--- src/rtl/jtpang_objdma.sv ---
// Object-attribute DMA: takes the Z80 bus and copies 2^AW bytes of object RAM into the object buffer.
// Optional bus-grant timeout enabled by defining JTPANG_DMA_TIMEOUT_EN.
module jtpang_objdma #(
    parameter int AW  = 9,
    parameter int TOW = 8
) (
    input  logic          clk,
    input  logic          rst,
    input  logic          cen,
    input  logic          dma_go,
    output logic          busrq,
    input  logic          busak_n,
    output logic [AW-1:0] src_addr,
    input  logic [7:0]    src_dout,
    output logic [AW-1:0] buf_addr,
    output logic [7:0]    buf_din,
    output logic          buf_we,
    output logic          busy,
    output logic          done,
    output logic          err
);

    localparam logic [1:0] ST_IDLE = 2'd0;
    localparam logic [1:0] ST_REQ  = 2'd1;
    localparam logic [1:0] ST_COPY = 2'd2;
    localparam logic [1:0] ST_REL  = 2'd3;

    logic [1:0]    state_q, state_d;
    logic          go_pend_q, go_pend_d;
    logic          busrq_q, busrq_d;
    logic [AW-1:0] src_addr_q, src_addr_d;
    logic [AW-1:0] buf_addr_q, buf_addr_d;
    logic [7:0]    buf_din_q, buf_din_d;
    logic          buf_we_q, buf_we_d;
    logic          done_q, done_d;
    logic          rd_pend_q, rd_pend_d;
    logic [AW:0]   cnt_q, cnt_d;
    logic [AW-1:0] wr_addr;

    // The outstanding read always belongs to the address just before src_addr.
    assign wr_addr = src_addr_q - {{(AW-1){1'b0}}, 1'b1};

`ifdef JTPANG_DMA_TIMEOUT_EN
    localparam logic [TOW-1:0] TO_LAST = TOW'((1 << TOW) - 2);
    logic           err_q, err_d;
    logic [TOW-1:0] to_cnt_q, to_cnt_d;
`endif

    always_comb begin
        state_d    = state_q;
        go_pend_d  = go_pend_q;
        busrq_d    = busrq_q;
        src_addr_d = src_addr_q;
        buf_addr_d = buf_addr_q;
        buf_din_d  = buf_din_q;
        buf_we_d   = 1'b0;
        done_d     = 1'b0;
        rd_pend_d  = rd_pend_q;
        cnt_d      = cnt_q;
`ifdef JTPANG_DMA_TIMEOUT_EN
        err_d      = err_q;
        to_cnt_d   = to_cnt_q;
`endif
        if (state_q == ST_IDLE && dma_go) go_pend_d = 1'b1;
        if (cen) begin
            case (state_q)
                ST_IDLE: if (go_pend_q) begin
                    state_d   = ST_REQ;
                    go_pend_d = 1'b0;
                    busrq_d   = 1'b1;
`ifdef JTPANG_DMA_TIMEOUT_EN
                    err_d     = 1'b0;
                    to_cnt_d  = '0;
`endif
                end
                ST_REQ: if (!busak_n) begin
                    state_d    = ST_COPY;
                    src_addr_d = '0;
                    cnt_d      = '0;
                    rd_pend_d  = 1'b0;
                end
`ifdef JTPANG_DMA_TIMEOUT_EN
                else begin
                    to_cnt_d = to_cnt_q + 1'b1;
                    if (to_cnt_q == TO_LAST) begin
                        err_d   = 1'b1;
                        busrq_d = 1'b0;
                        state_d = ST_IDLE;
                    end
                end
`endif
                ST_COPY: begin
                    if (rd_pend_q) begin
                        buf_addr_d = wr_addr;
                        buf_din_d  = src_dout;
                        buf_we_d   = 1'b1;
                        if (wr_addr == '1) state_d = ST_REL;
                    end
                    // cnt MSB set means every address has already been read.
                    rd_pend_d = !cnt_q[AW];
                    if (!cnt_q[AW]) begin
                        src_addr_d = src_addr_q + 1'b1;
                        cnt_d      = cnt_q + 1'b1;
                    end
                end
                default: begin
                    busrq_d = 1'b0;
                    done_d  = 1'b1;
                    state_d = ST_IDLE;
                end
            endcase
        end
    end

    always_ff @(posedge clk or posedge rst) begin
        if (rst) begin
            state_q    <= ST_IDLE;
            go_pend_q  <= 1'b0;
            busrq_q    <= 1'b0;
            src_addr_q <= '0;
            buf_addr_q <= '0;
            buf_din_q  <= '0;
            buf_we_q   <= 1'b0;
            done_q     <= 1'b0;
            rd_pend_q  <= 1'b0;
            cnt_q      <= '0;
        end else begin
            state_q    <= state_d;
            go_pend_q  <= go_pend_d;
            busrq_q    <= busrq_d;
            src_addr_q <= src_addr_d;
            buf_addr_q <= buf_addr_d;
            buf_din_q  <= buf_din_d;
            buf_we_q   <= buf_we_d;
            done_q     <= done_d;
            rd_pend_q  <= rd_pend_d;
            cnt_q      <= cnt_d;
        end
    end

`ifdef JTPANG_DMA_TIMEOUT_EN
    always_ff @(posedge clk or posedge rst) begin
        if (rst) begin
            err_q    <= 1'b0;
            to_cnt_q <= '0;
        end else begin
            err_q    <= err_d;
            to_cnt_q <= to_cnt_d;
        end
    end
    assign err = err_q;
`else
    assign err = 1'b0;
`endif

    assign busrq    = busrq_q;
    assign src_addr = src_addr_q;
    assign buf_addr = buf_addr_q;
    assign buf_din  = buf_din_q;
    assign buf_we   = buf_we_q;
    assign busy     = state_q != ST_IDLE;
    assign done     = done_q;

endmodule
--- config.mk ---
export PLATFORM = asap7
export DESIGN_NAME = jtpang_objdma
export DESIGN_NICKNAME = d
export VERILOG_FILES = /design/src/rtl/jtpang_objdma.sv
export SDC_FILE = /design/constraint.sdc
export NUM_CORES = 1
export LEC_CHECK = 0
export ABC_AREA = 1
export BUFFER_PORTS_ARGS = -buffer_cell BUFx3_ASAP7_75t_R
export CAP_MARGIN = 5
export CORE_ASPECT_RATIO = 1.1
export CORE_MARGIN = 1
export CORE_UTILIZATION = 30
export CORNER = WC
export DETAILED_ROUTE_END_ITERATION = 12
export MAX_ROUTING_LAYER = M5
export PLACE_DENSITY = 0.59
export SETUP_SLACK_MARGIN = 2.0
export SYNTH_ARGS = -nofsm -noshare
export SYNTH_HDL_FRONTEND = slang
export SYNTH_SLANG_ARGS = --single-unit
--- constraint.sdc ---
# times in ps, capacitances in fF
create_clock -name clk -period 500 [get_ports clk]
set_clock_uncertainty 15 [all_clocks]
set_input_delay 50 -clock clk [delete_from_list [all_inputs] [get_ports clk]]
set_output_delay 50 -clock clk [all_outputs]
set_load 2 [all_outputs]
==> flow_metrics.py, run 1 <==
metrics = {
    "run_status": {
        "status": "completed",
    },
    "die": {
        "start_util_pct": 30.99,
        "rows": 41,
        "io-pin-count": 44,
        "fp.dieW_um": 12.33,
        "core_um2": 113.6,
        "die_area_um2": 164.7,
        "fp.dieH_um": 13.36,
    },
    "routing": {
        "drc": 0,
        "via_per_inst": 5.193,
        "wire_per_inst_um": 1.390,
        "routedLengthm2_um": 245,
        "routed.top_layer": "M5",
        "first_pass_iters": 2,
        "wl_m4_um": 55,
        "dr.first_iter.drc_count": 27,
        "ant_nets": 0,
        "wl_um": 599,
        "wl_m3_um": 286,
        "vias": 2238,
    },
    "placement": {
        "place.gp.congestion": 0.5616,
        "place_area_um2": 42.65,
        "post-dp-hpwl_um": 482.8,
        "io_buffers": 42,
    },
    "clock_network": {
        "cts_tree": "done",
        "cts_root_buffer": "BUFx4",
        "clk_pin_slew_worst_paths_ps": 36,
        "clock_latency_ps": 82,
        "cts_buffers": 5,
        "ctsHoldBuffers": 12,
        "postCtsSetupBuffers": 0,
        "htreeDepth": 2,
        "clock_sink_count": 43,
        "cts.path.max_buffers": 2,
        "cts_resized": 0,
    },
    "sta": {
        "min_period_over_period_pct": 89.87,
        "setup_tns_ps": 0,
        "final_max_slew_viol_count": 0,
        "fin_crit_ps": 449.3,
        "hold_viol": 0,
        "maxSlewHeadroom_pct": 51.24,
        "setup_violations": 0,
        "worstMarginPinSlew_ps": 156.0,
        "fmax_ghz": 2.226,
        "whs_ps": 5.104,
        "grt_setup_unrepaired": "no",
    },
    "cells_and_area": {
        "utilization_pct": 39.29,
        "nNetsFinal": 361,
        "drive_gt1_share_pct": 30.66,
        "final_area_um2": 44.63,
        "antennaDiodeCount": 0,
        "area_growth_pct": 26.80,
        "fillers": 575,
    },
    "pwr": {
        "switching_share_pct": 39.93,
        "p_total_mw": 0.4169,
        "p_leak_nw": 423.4,
        "p_int_mw": 0.2500,
        "p_clk_share_pct": 12.4,
        "power_density_nw_per_um2": 9341,
        "irDropWorstVdd_v": 0.003302,
        "pwr-share-comb_pct": 52.5,
        "p_seq_share_pct": 35.1,
        "p_sw_mw": 0.1665,
    },
    "synth": {
        "yosys_most_used_dff": "DFFASRHQNx1",
        "synth_cells": 245,
        "synthDistinctLibCells": 33,
        "synth_commonest_cells": "43 x DFFASRHQNx1, 43 x INVx1, 33 x NOR2x1",
        "ys_top_cells_by_area": "DFFASRHQNx1 46%, NOR2x1 8.2%, INVx1 5.3%",
        "yosysTopAreaCell": "DFFASRHQNx1",
        "async_flop_share_pct": 100.0,
        "yosysWarnings": 1,
        "synth_top_cell_area_share_pct": 46.31,
        "syn_area_um2": 35.20,
        "syn_area_per_cell_um2": 0.1437,
        "ys_seq_area_share_pct": 46.31,
        "ys_seq_elements": 43,
    },
    "grt": {
        "grt_max_degree": 24,
        "grt_overflow": 0,
        "grt_pass1_wl_um": 993,
        "gr-usage-all-layers_pct": 6.034,
        "grt_pass1_vias": 2100,
    },
    "critical_path": {
        "critPathCaptureType": "flip-flop",
        "cp_max_fo": 11,
        "path_cells": "NAND2x1, OAI21x1, NOR2x2, BUFx2, NAND2x1, OAI22x1",
        "cp_slowest_stage_delay_ps": 141,
        "crit_path_start_kind": "flip-flop",
        "slowest_stage": "DFFASRHQNx1",
        "path_class": "flip-flop to flip-flop",
        "crit_arrival_ps": 484,
        "critPathRequiredTime_ps": 535,
        "crit_top_cell": "NAND2x1",
    },
    "hold_path": {
        "hp-class": "primary input to flip-flop",
    },
    "job": {
        "drv_cap": 0,
    },
}
-- layout make-up --
class	instances	area (µm²)	area share, %
clock buffer	7	0.8894	1.993
clock inverter	1	0.07290	0.1633
inverter	48	2.304	5.162
multi-input combinational	145	15.66	35.09
sequential	43	16.30	36.52
tap	82	2.391	5.358
tie	44	1.925	4.312
timing repair buffer	61	5.088	11.40
-- logic make-up (layout without fill, tap and decap cells) --
| kind of cell | count (synthesis) | in the layout | synth area share [%] |
|---|---|---|---|
| buf+inv | 55 | 117 | 8.948 |
| flops | 43 | 43 | 46.31 |
| compound gates | 55 | 55 | 17.65 |
| other cells | 2 | 44 | 0.2486 |
| simple gates | 81 | 81 | 22.74 |
| xor+xnor | 9 | 9 | 4.101 |
-- path summary, 6_finish.rpt --
check | startpoint | endpoint | slack, ps | depth (start not counted)
hold reg to reg | buf_addr[3] | buf_addr[3] | 67 | 1
min in group asynchronous | rst | buf_din[0] | 5 | 3
setup / recovery | state_q[1] | src_addr[6] | 51 | 6
setup reg to reg | state_q[1] | src_addr[6] | 51 | 6
max in group asynchronous | rst | cnt_q[6] | 333 | 4
hold / removal | src_dout[1] | buf_din[1] | 5 | 3
-- sequential cells by signal, indices dropped and copies added (netlist names) --
signal / flops
src_addr: 9
done: 1
rd_pend_q: 1
busrq: 1
go_pend_q: 1
state_q: 2
cnt_q: 10
buf_din: 8
buf_we: 1
buf_addr: 9
-- metal layers --
layer	up-vias	GRT usage, %
M1	932	-
M2	1205	10.35
M3	82	9.024
M4	19	2.061
M5	0	1.293
M6	0	-
M7	-	-
-- stage by stage --
stage / setup WS [ps] / cells
6_report: 50.67 / 431
5_1_grt: 32.00 / 431
4_1_cts: 48.10 / 429
3_5_place_dp: 53.55 / 409
3_3_place_gp: 60.08 / 409
2_1_floorplan: 92.09 / 287
-- power groups by stage --
stage	clock network, mW	registers (mW)	logic (mW)
2_1_floorplan	0	0.144	0.173
3_3_place_gp	0	0.148	0.217
3_5_place_dp	0	0.149	0.218
4_1_cts	0.0531	0.147	0.221
5_1_grt	0.0557	0.149	0.232
6_report	0.0517	0.147	0.219
-- worst max-delay path, delay by kind of cell, from the launching register on --
family	cells	cell delay (ps)
AOI/OAI and AO/OA	2	63
buffers and inverters	1	61
DFF	1	141
and+or+nand+nor	3	134
-- placed cells by master, fill, tap and decap left out, types with 4 or more instances in the layout --
cell and n:
DFFASRHQNx1 43, NAND2x1 15, NAND3x1 4, BUFx3 44, BUFx4 5, XOR2x2 8, AND3x1 10, AO22x2 6
NOR2x2 4, AO21x1 18, AOI22x1 4, AOI21x1 10, BUFx2 17, OA21x2 4, TIEHIx1 43, INVx1 42
AND2x2 7, NOR2x1 33, OAI21x1 8
(Power assumes the default switching activity.)
==> run 2: changes to the inputs <==
--- a/config.mk
+++ b/config.mk
@@ -5,7 +5,6 @@
 export SDC_FILE = /design/constraint.sdc
 export NUM_CORES = 1
 export LEC_CHECK = 0
-export ABC_AREA = 1
 export BUFFER_PORTS_ARGS = -buffer_cell BUFx3_ASAP7_75t_R
 export CAP_MARGIN = 5
 export CORE_ASPECT_RATIO = 1.1
==> flow_metrics.py, run 2 <==
metrics = {
    "run_status": {
        "status": "completed",
    },
    "critical_path": {
        "slowest_stage": "DFFASRHQNx1",
        "path_cells": "OR5x1, OR5x1, OAI21x1, AND3x2",
        "cpLargestDelayFamily": "simple AND/OR/NAND/NOR gates",
        "path_buf_inv": 0,
        "critPathRequiredTime_ps": 541,
        "path_class": "flip-flop to flip-flop",
        "crit_arrival_ps": 472,
        "critPathCaptureType": "flip-flop",
        "cp_slowest_stage_delay_ps": 135,
        "crit_path_start_kind": "flip-flop",
        "crit_top_cell": "OR5x1",
        "cp_max_fo": 9,
    },
    "cells_and_area": {
        "largest_register": "cnt_q",
        "layout_common_cells": "43 x DFFASRHQNx1, 43 x TIEHIx1, 43 x BUFx3",
        "antennaDiodeCount": 0,
        "area_growth_pct": 25.49,
        "drive_gt1_share_pct": 36.39,
        "fillers": 561,
        "largest_reg_flops": 10,
        "nNetsFinal": 350,
        "utilization_pct": 38.96,
    },
    "clock_network": {
        "clock_sink_count": 43,
        "clk_pin_slew_worst_paths_ps": 36,
        "htreeDepth": 2,
        "clock_latency_ps": 82,
        "cts.path.max_buffers": 2,
        "cts_root_buffer": "BUFx4",
        "cts_tree": "done",
        "cts_buffers": 5,
    },
    "sta": {
        "final_max_slew_viol_count": 0,
        "hold_viol": 0,
        "maxSlewHeadroom_pct": 44.93,
        "worstMarginPinSlew_ps": 176.2,
        "min_period_over_period_pct": 86.20,
        "setup_tns_ps": 0,
        "grt_setup_unrepaired": "no",
        "setup_violations": 0,
        "fin_crit_ps": 431.0,
        "fmax_ghz": 2.320,
    },
    "synth": {
        "yosys_most_used_dff": "DFFASRHQNx1",
        "ys_seq_area_share_pct": 48.15,
        "ys_top_cells_by_area": "DFFASRHQNx1 48%, INVx1 5.6%, AO21x1 4.9%",
        "syn_area_per_cell_um2": 0.1399,
        "synth_cells": 242,
        "async_flop_share_pct": 100.0,
        "synth_commonest_cells": "43 x DFFASRHQNx1, 43 x INVx1, 19 x AO21x1",
        "syn_area_um2": 33.86,
        "yosysTopAreaCell": "DFFASRHQNx1",
        "synth_top_cell_area_share_pct": 48.15,
        "ys_seq_elements": 43,
        "yosysWarnings": 1,
        "synthDistinctLibCells": 35,
    },
    "die": {
        "io-pin-count": 44,
        "start_util_pct": 31.04,
        "fp.dieW_um": 12.13,
        "fp.dieH_um": 13.14,
        "core_um2": 109.1,
        "die_area_um2": 159.4,
        "rows": 40,
    },
    "placement": {
        "place.gp.congestion": 0.5891,
        "io_buffers": 42,
        "post-dp-hpwl_um": 465.4,
    },
    "grt": {
        "grt_overflow": 0,
        "gr-usage-all-layers_pct": 6.595,
        "grt_max_degree": 28,
        "grt_pass1_vias": 2243,
        "grt_pass1_wl_mm": 1.058,
    },
    "routing": {
        "dr.first_iter.drc_count": 76,
        "via_per_inst": 5.768,
        "wire_per_inst_um": 1.522,
        "first_pass_iters": 3,
        "ant_nets": 0,
        "vias": 2411,
        "drc": 0,
        "wl_um": 636,
    },
    "job": {
        "drv_cap": 0,
    },
    "pwr": {
        "p_leak_nw": 434.6,
        "power_density_nw_per_um2": 8122,
        "irDropWorstVdd_v": 0.002362,
    },
    "hold_path": {
        "hp-class": "primary input to flip-flop",
    },
}
run 2: cell count changes in the layout (fill, tap and decap cells not counted), moves of 6 or more:
cell,change
AND2x2,+6
AO22x2,-6
AOI21x1,-9
NAND2x1,-9
NOR2x1,-27
OA21x2,+7
OR2x2,+9
OR3x1,+8
XOR2x2,-7
run 2: stage by stage:
step	power (mW)	instances	setup slack (ps)	instance area (µm²)	hold WS, ps
2_1_floorplan	0.2574	284	86.51	35.69	43.32
6_report	0.3451	418	68.99	42.49	10.99
3_3_place_gp	0.2973	398	75.62	40.74	67.60
4_1_cts	0.3484	416	69.04	42.34	0.4693
5_1_grt	0.3608	418	62.45	42.49	7.631
3_5_place_dp	0.2987	398	69.48	40.74	68.65
run 2: where the power goes:
group	switching, mW	internal (mW)	leakage (nW)	total (mW)
logic	0.0788	0.0907	326	0.170
clock network	0.0255	0.0230	14.9	0.0485
registers	0.0186	0.108	94.0	0.127
run 2: path summary, 6_finish.rpt:
check,depth (start not counted),start,end,slack (ps)
setup / recovery,4,src_addr[0],src_addr[7],69
hold / removal,3,cen,done,11
setup reg to reg,4,src_addr[0],src_addr[7],69
hold reg to reg,1,buf_addr[5],buf_addr[5],68
max in group asynchronous,4,rst,src_addr[0],322
min in group asynchronous,3,rst,buf_din[2],13
run 2: cell families after synthesis:
family	count (synthesis)	share of synthesized area [%]
xor gates and xnor gates	7	3.316
other	2	0.2584
AOI/OAI and AO/OA	53	16.84
and+or+nand+nor	76	20.84
buffers and inverters	61	10.59
DFF	43	48.15
run 2: worst reg2reg max path, stage by stage, from the launching register on:
cell         delay [ps]
DFFASRHQNx1         135
OR5x1                98
OR5x1                91
OAI21x1              22
AND3x2               44
run 2: cell type report:
class	instances	area (µm²)	share of cell area [%]
multi-input cells	136	13.88	32.67
well taps	80	2.333	5.491
flip-flops and latches	43	16.30	38.37
clock buffers	7	0.7873	1.853
tie cells	44	1.925	4.530
inverters	44	1.954	4.598
repair buffers	63	5.220	12.29
clock inverters	1	0.08748	0.2059
run 2: timing repair:
item,CTS,global route
setup buffers,0,0
hold endpoints to repair,34,2
gates resized for setup,0,0
hold buffers,10,2
setup endpoints to repair,0,0
run 2: routing by layer:
layer / vias up / wire length [µm] / track usage, %
M7: - / 0 / -
M4: 28 / 39 / 1.543
M3: 103 / 317 / 9.873
M2: 1335 / 259 / 11.72
M5: 0 / 20 / 1.641
M1: 945 / - / -
M6: 0 / 0 / -
==> run 3: changes to the inputs <==
--- a/config.mk
+++ b/config.mk
@@ -5,15 +5,16 @@
 export SDC_FILE = /design/constraint.sdc
 export NUM_CORES = 1
 export LEC_CHECK = 0
-export BUFFER_PORTS_ARGS = -buffer_cell BUFx3_ASAP7_75t_R
 export CAP_MARGIN = 5
 export CORE_ASPECT_RATIO = 1.1
 export CORE_MARGIN = 1
 export CORE_UTILIZATION = 30
 export CORNER = WC
 export DETAILED_ROUTE_END_ITERATION = 12
+export DONT_BUFFER_PORTS = 1
 export MAX_ROUTING_LAYER = M5
-export PLACE_DENSITY = 0.59
+export PLACE_DENSITY = 0.55
+export RECOVER_POWER = 50
 export SETUP_SLACK_MARGIN = 2.0
 export SYNTH_ARGS = -nofsm -noshare
 export SYNTH_HDL_FRONTEND = slang
==> flow_metrics.py, run 3 (same netlist as run 2, synthesis figures left out) <==
metrics = {
    "critical_path": {
        "crit_arrival_ps": 458,
        "path_cells": "OR4x1, OR5x1, OR4x1, OAI21x1",
        "crit_path_start_kind": "flip-flop",
        "critPathRequiredTime_ps": 535,
        "r2r_start": "cnt_q[0]",
        "crit_top_cell": "OR4x1",
        "critPathCaptureType": "flip-flop",
        "path_class": "flip-flop to flip-flop",
        "cp_slowest_stage_delay_ps": 114,
        "reg2reg_to": "cnt_q[9]",
        "reg2regPathDepth": 4,
        "r2r_slack_ps": 78,
        "cp_max_fo": 7,
        "slowest_stage": "DFFASRHQNx1",
    },
    "clock_network": {
        "cts_tree": "done",
        "clock_latency_ps": 82,
        "cts_buffers": 5,
        "clk_pin_slew_worst_paths_ps": 38,
        "cts.path.max_buffers": 2,
        "clock_sink_count": 43,
        "postCtsSetupBuffers": 0,
        "cts_resized": 0,
        "htreeDepth": 2,
        "cts_root_buffer": "BUFx4",
        "ctsHoldBuffers": 14,
    },
    "die": {
        "fp.dieH_um": 13.14,
        "io-pin-count": 44,
        "start_util_pct": 31.04,
        "core_um2": 109.1,
        "fp.dieW_um": 12.13,
        "die_area_um2": 159.4,
        "rows": 40,
    },
    "placement": {
        "post-place-ws_ps": 82.39,
        "place_area_um2": 37.12,
        "io_buffers": 0,
        "post-dp-hpwl_um": 450.6,
        "dp_cells": 357,
        "place.gp.congestion": 0.5565,
    },
    "pwr": {
        "p_seq_share_pct": 39.1,
        "p_sw_mw": 0.1176,
        "p_int_mw": 0.2021,
        "irDropWorstVdd_v": 0.002680,
        "p_total_mw": 0.3200,
        "p_clk_share_pct": 16.3,
        "p_leak_nw": 360.7,
        "pwr-share-comb_pct": 44.6,
        "power_density_nw_per_um2": 8188,
        "switching_share_pct": 36.73,
    },
    "routing": {
        "dr.first_iter.drc_count": 88,
        "drc": 0,
        "wire_per_inst_um": 1.644,
        "vias": 2308,
        "wl_m3_um": 296,
        "routedLengthm2_um": 245,
        "wl_um": 623,
        "wl_m4_um": 63,
        "ant_nets": 0,
        "via_per_inst": 6.090,
        "first_pass_iters": 2,
    },
    "cells_and_area": {
        "utilization_pct": 35.84,
        "area_growth_pct": 15.46,
        "drive_gt1_share_pct": 27.76,
        "fillers": 550,
        "layout_common_cells": "43 x INVx1, 43 x DFFASRHQNx1, 43 x TIEHIx1",
        "antennaDiodeCount": 0,
        "nNetsFinal": 311,
        "final_area_um2": 39.09,
        "largest_register": "cnt_q",
        "stdcell_count": 379,
        "largest_reg_flops": 10,
    },
    "sta": {
        "fmax_ghz": 2.368,
        "grt_setup_unrepaired": "no",
        "final_max_slew_viol_count": 38,
        "setup_violations": 0,
        "worstMarginPinSlew_ps": 480.2,
        "setup_ws_ps": 77.64,
        "maxSlewHeadroom_pct": -50.06,
        "hold_viol": 0,
        "fin_crit_ps": 422.4,
        "setup_tns_ps": 0,
        "whs_ps": 4.594,
        "min_period_over_period_pct": 84.47,
    },
    "run_status": {
        "violations": "max-slew violations",
        "status": "finished with violations",
    },
    "grt": {
        "gr-usage-all-layers_pct": 6.411,
        "m4_usage_pct": 2.216,
        "grt.busiest_layer": "M2",
        "grt_max_degree": 38,
        "grt_overflow": 0,
        "use_m3_pct": 9.237,
        "grt_pass1_wl_mm": 1.035,
        "m2_usage_pct": 11.37,
        "grt_pass1_vias": 2037,
    },
    "hold_path": {
        "min_path_cells": 3,
        "whs_endpoint": "buf_din[5]",
        "hp-class": "primary input to flip-flop",
        "min_from": "src_dout[5]",
    },
    "job": {
        "drv_cap": 0,
    },
}
[run 3: cell count changes in the layout (fill, tap and decap cells not counted), sizes merged]
cell / previous run / this run
BUF: 70 / 31
[run 3: critical path, delay by kind of cell (launching register included)]
family	cells	cell delay, ps
compound gates	1	14
simple gates	3	248
flops	1	114
[run 3: how the worst max path moves through the flow]
| stage | startpoint | to | slack, ps | depth (start not counted) |
|---|---|---|---|---|
| final | cnt_q[0] | cnt_q[9] | 78 | 4 |
| after global routing | cnt_q[1] | cnt_q[9] | 64 | 4 |
| after CTS | cnt_q[3] | cnt_q[9] | 78 | 4 |
| after detailed placement | cnt_q[3] | cnt_q[9] | 82 | 4 |
| after global placement | src_addr[2] | src_addr[7] | 86 | 4 |
| after floorplan | src_addr[1] | src_addr[7] | 87 | 5 |
[run 3: power groups by stage]
| stage | Clock (mW) | Sequential [mW] | Combinational (mW) |
|---|---|---|---|
| floorplan | 0 | 0.124 | 0.133 |
| global placement | 0 | 0.127 | 0.140 |
| detailed placement | 0 | 0.127 | 0.140 |
| CTS | 0.0538 | 0.125 | 0.144 |
| global route | 0.0556 | 0.127 | 0.152 |
| finish | 0.0523 | 0.125 | 0.143 |
[run 3: metal layers]
| metal | vias to the layer above | part of all wire, % |
|---|---|---|
| M1 | 867 | - |
| M2 | 1298 | 39 |
| M3 | 120 | 48 |
| M4 | 23 | 10 |
| M5 | 0 | 2.7 |
| M6 | 0 | 0 |
| M7 | - | 0 |
[run 3: final cells by class]
| type | count | area, µm² | area share (%) |
|---|---|---|---|
| Inverter | 44 | 1.939 | 4.961 |
| Tap cell | 80 | 2.333 | 5.968 |
| Clock buffer | 7 | 0.8894 | 2.275 |
| Tie cell | 44 | 1.925 | 4.924 |
| Multi-Input combinational cell | 136 | 13.88 | 35.51 |
| Sequential cell | 43 | 16.30 | 41.70 |
| Clock inverter | 1 | 0.07290 | 0.1865 |
| Timing Repair Buffer | 24 | 1.750 | 4.476 |
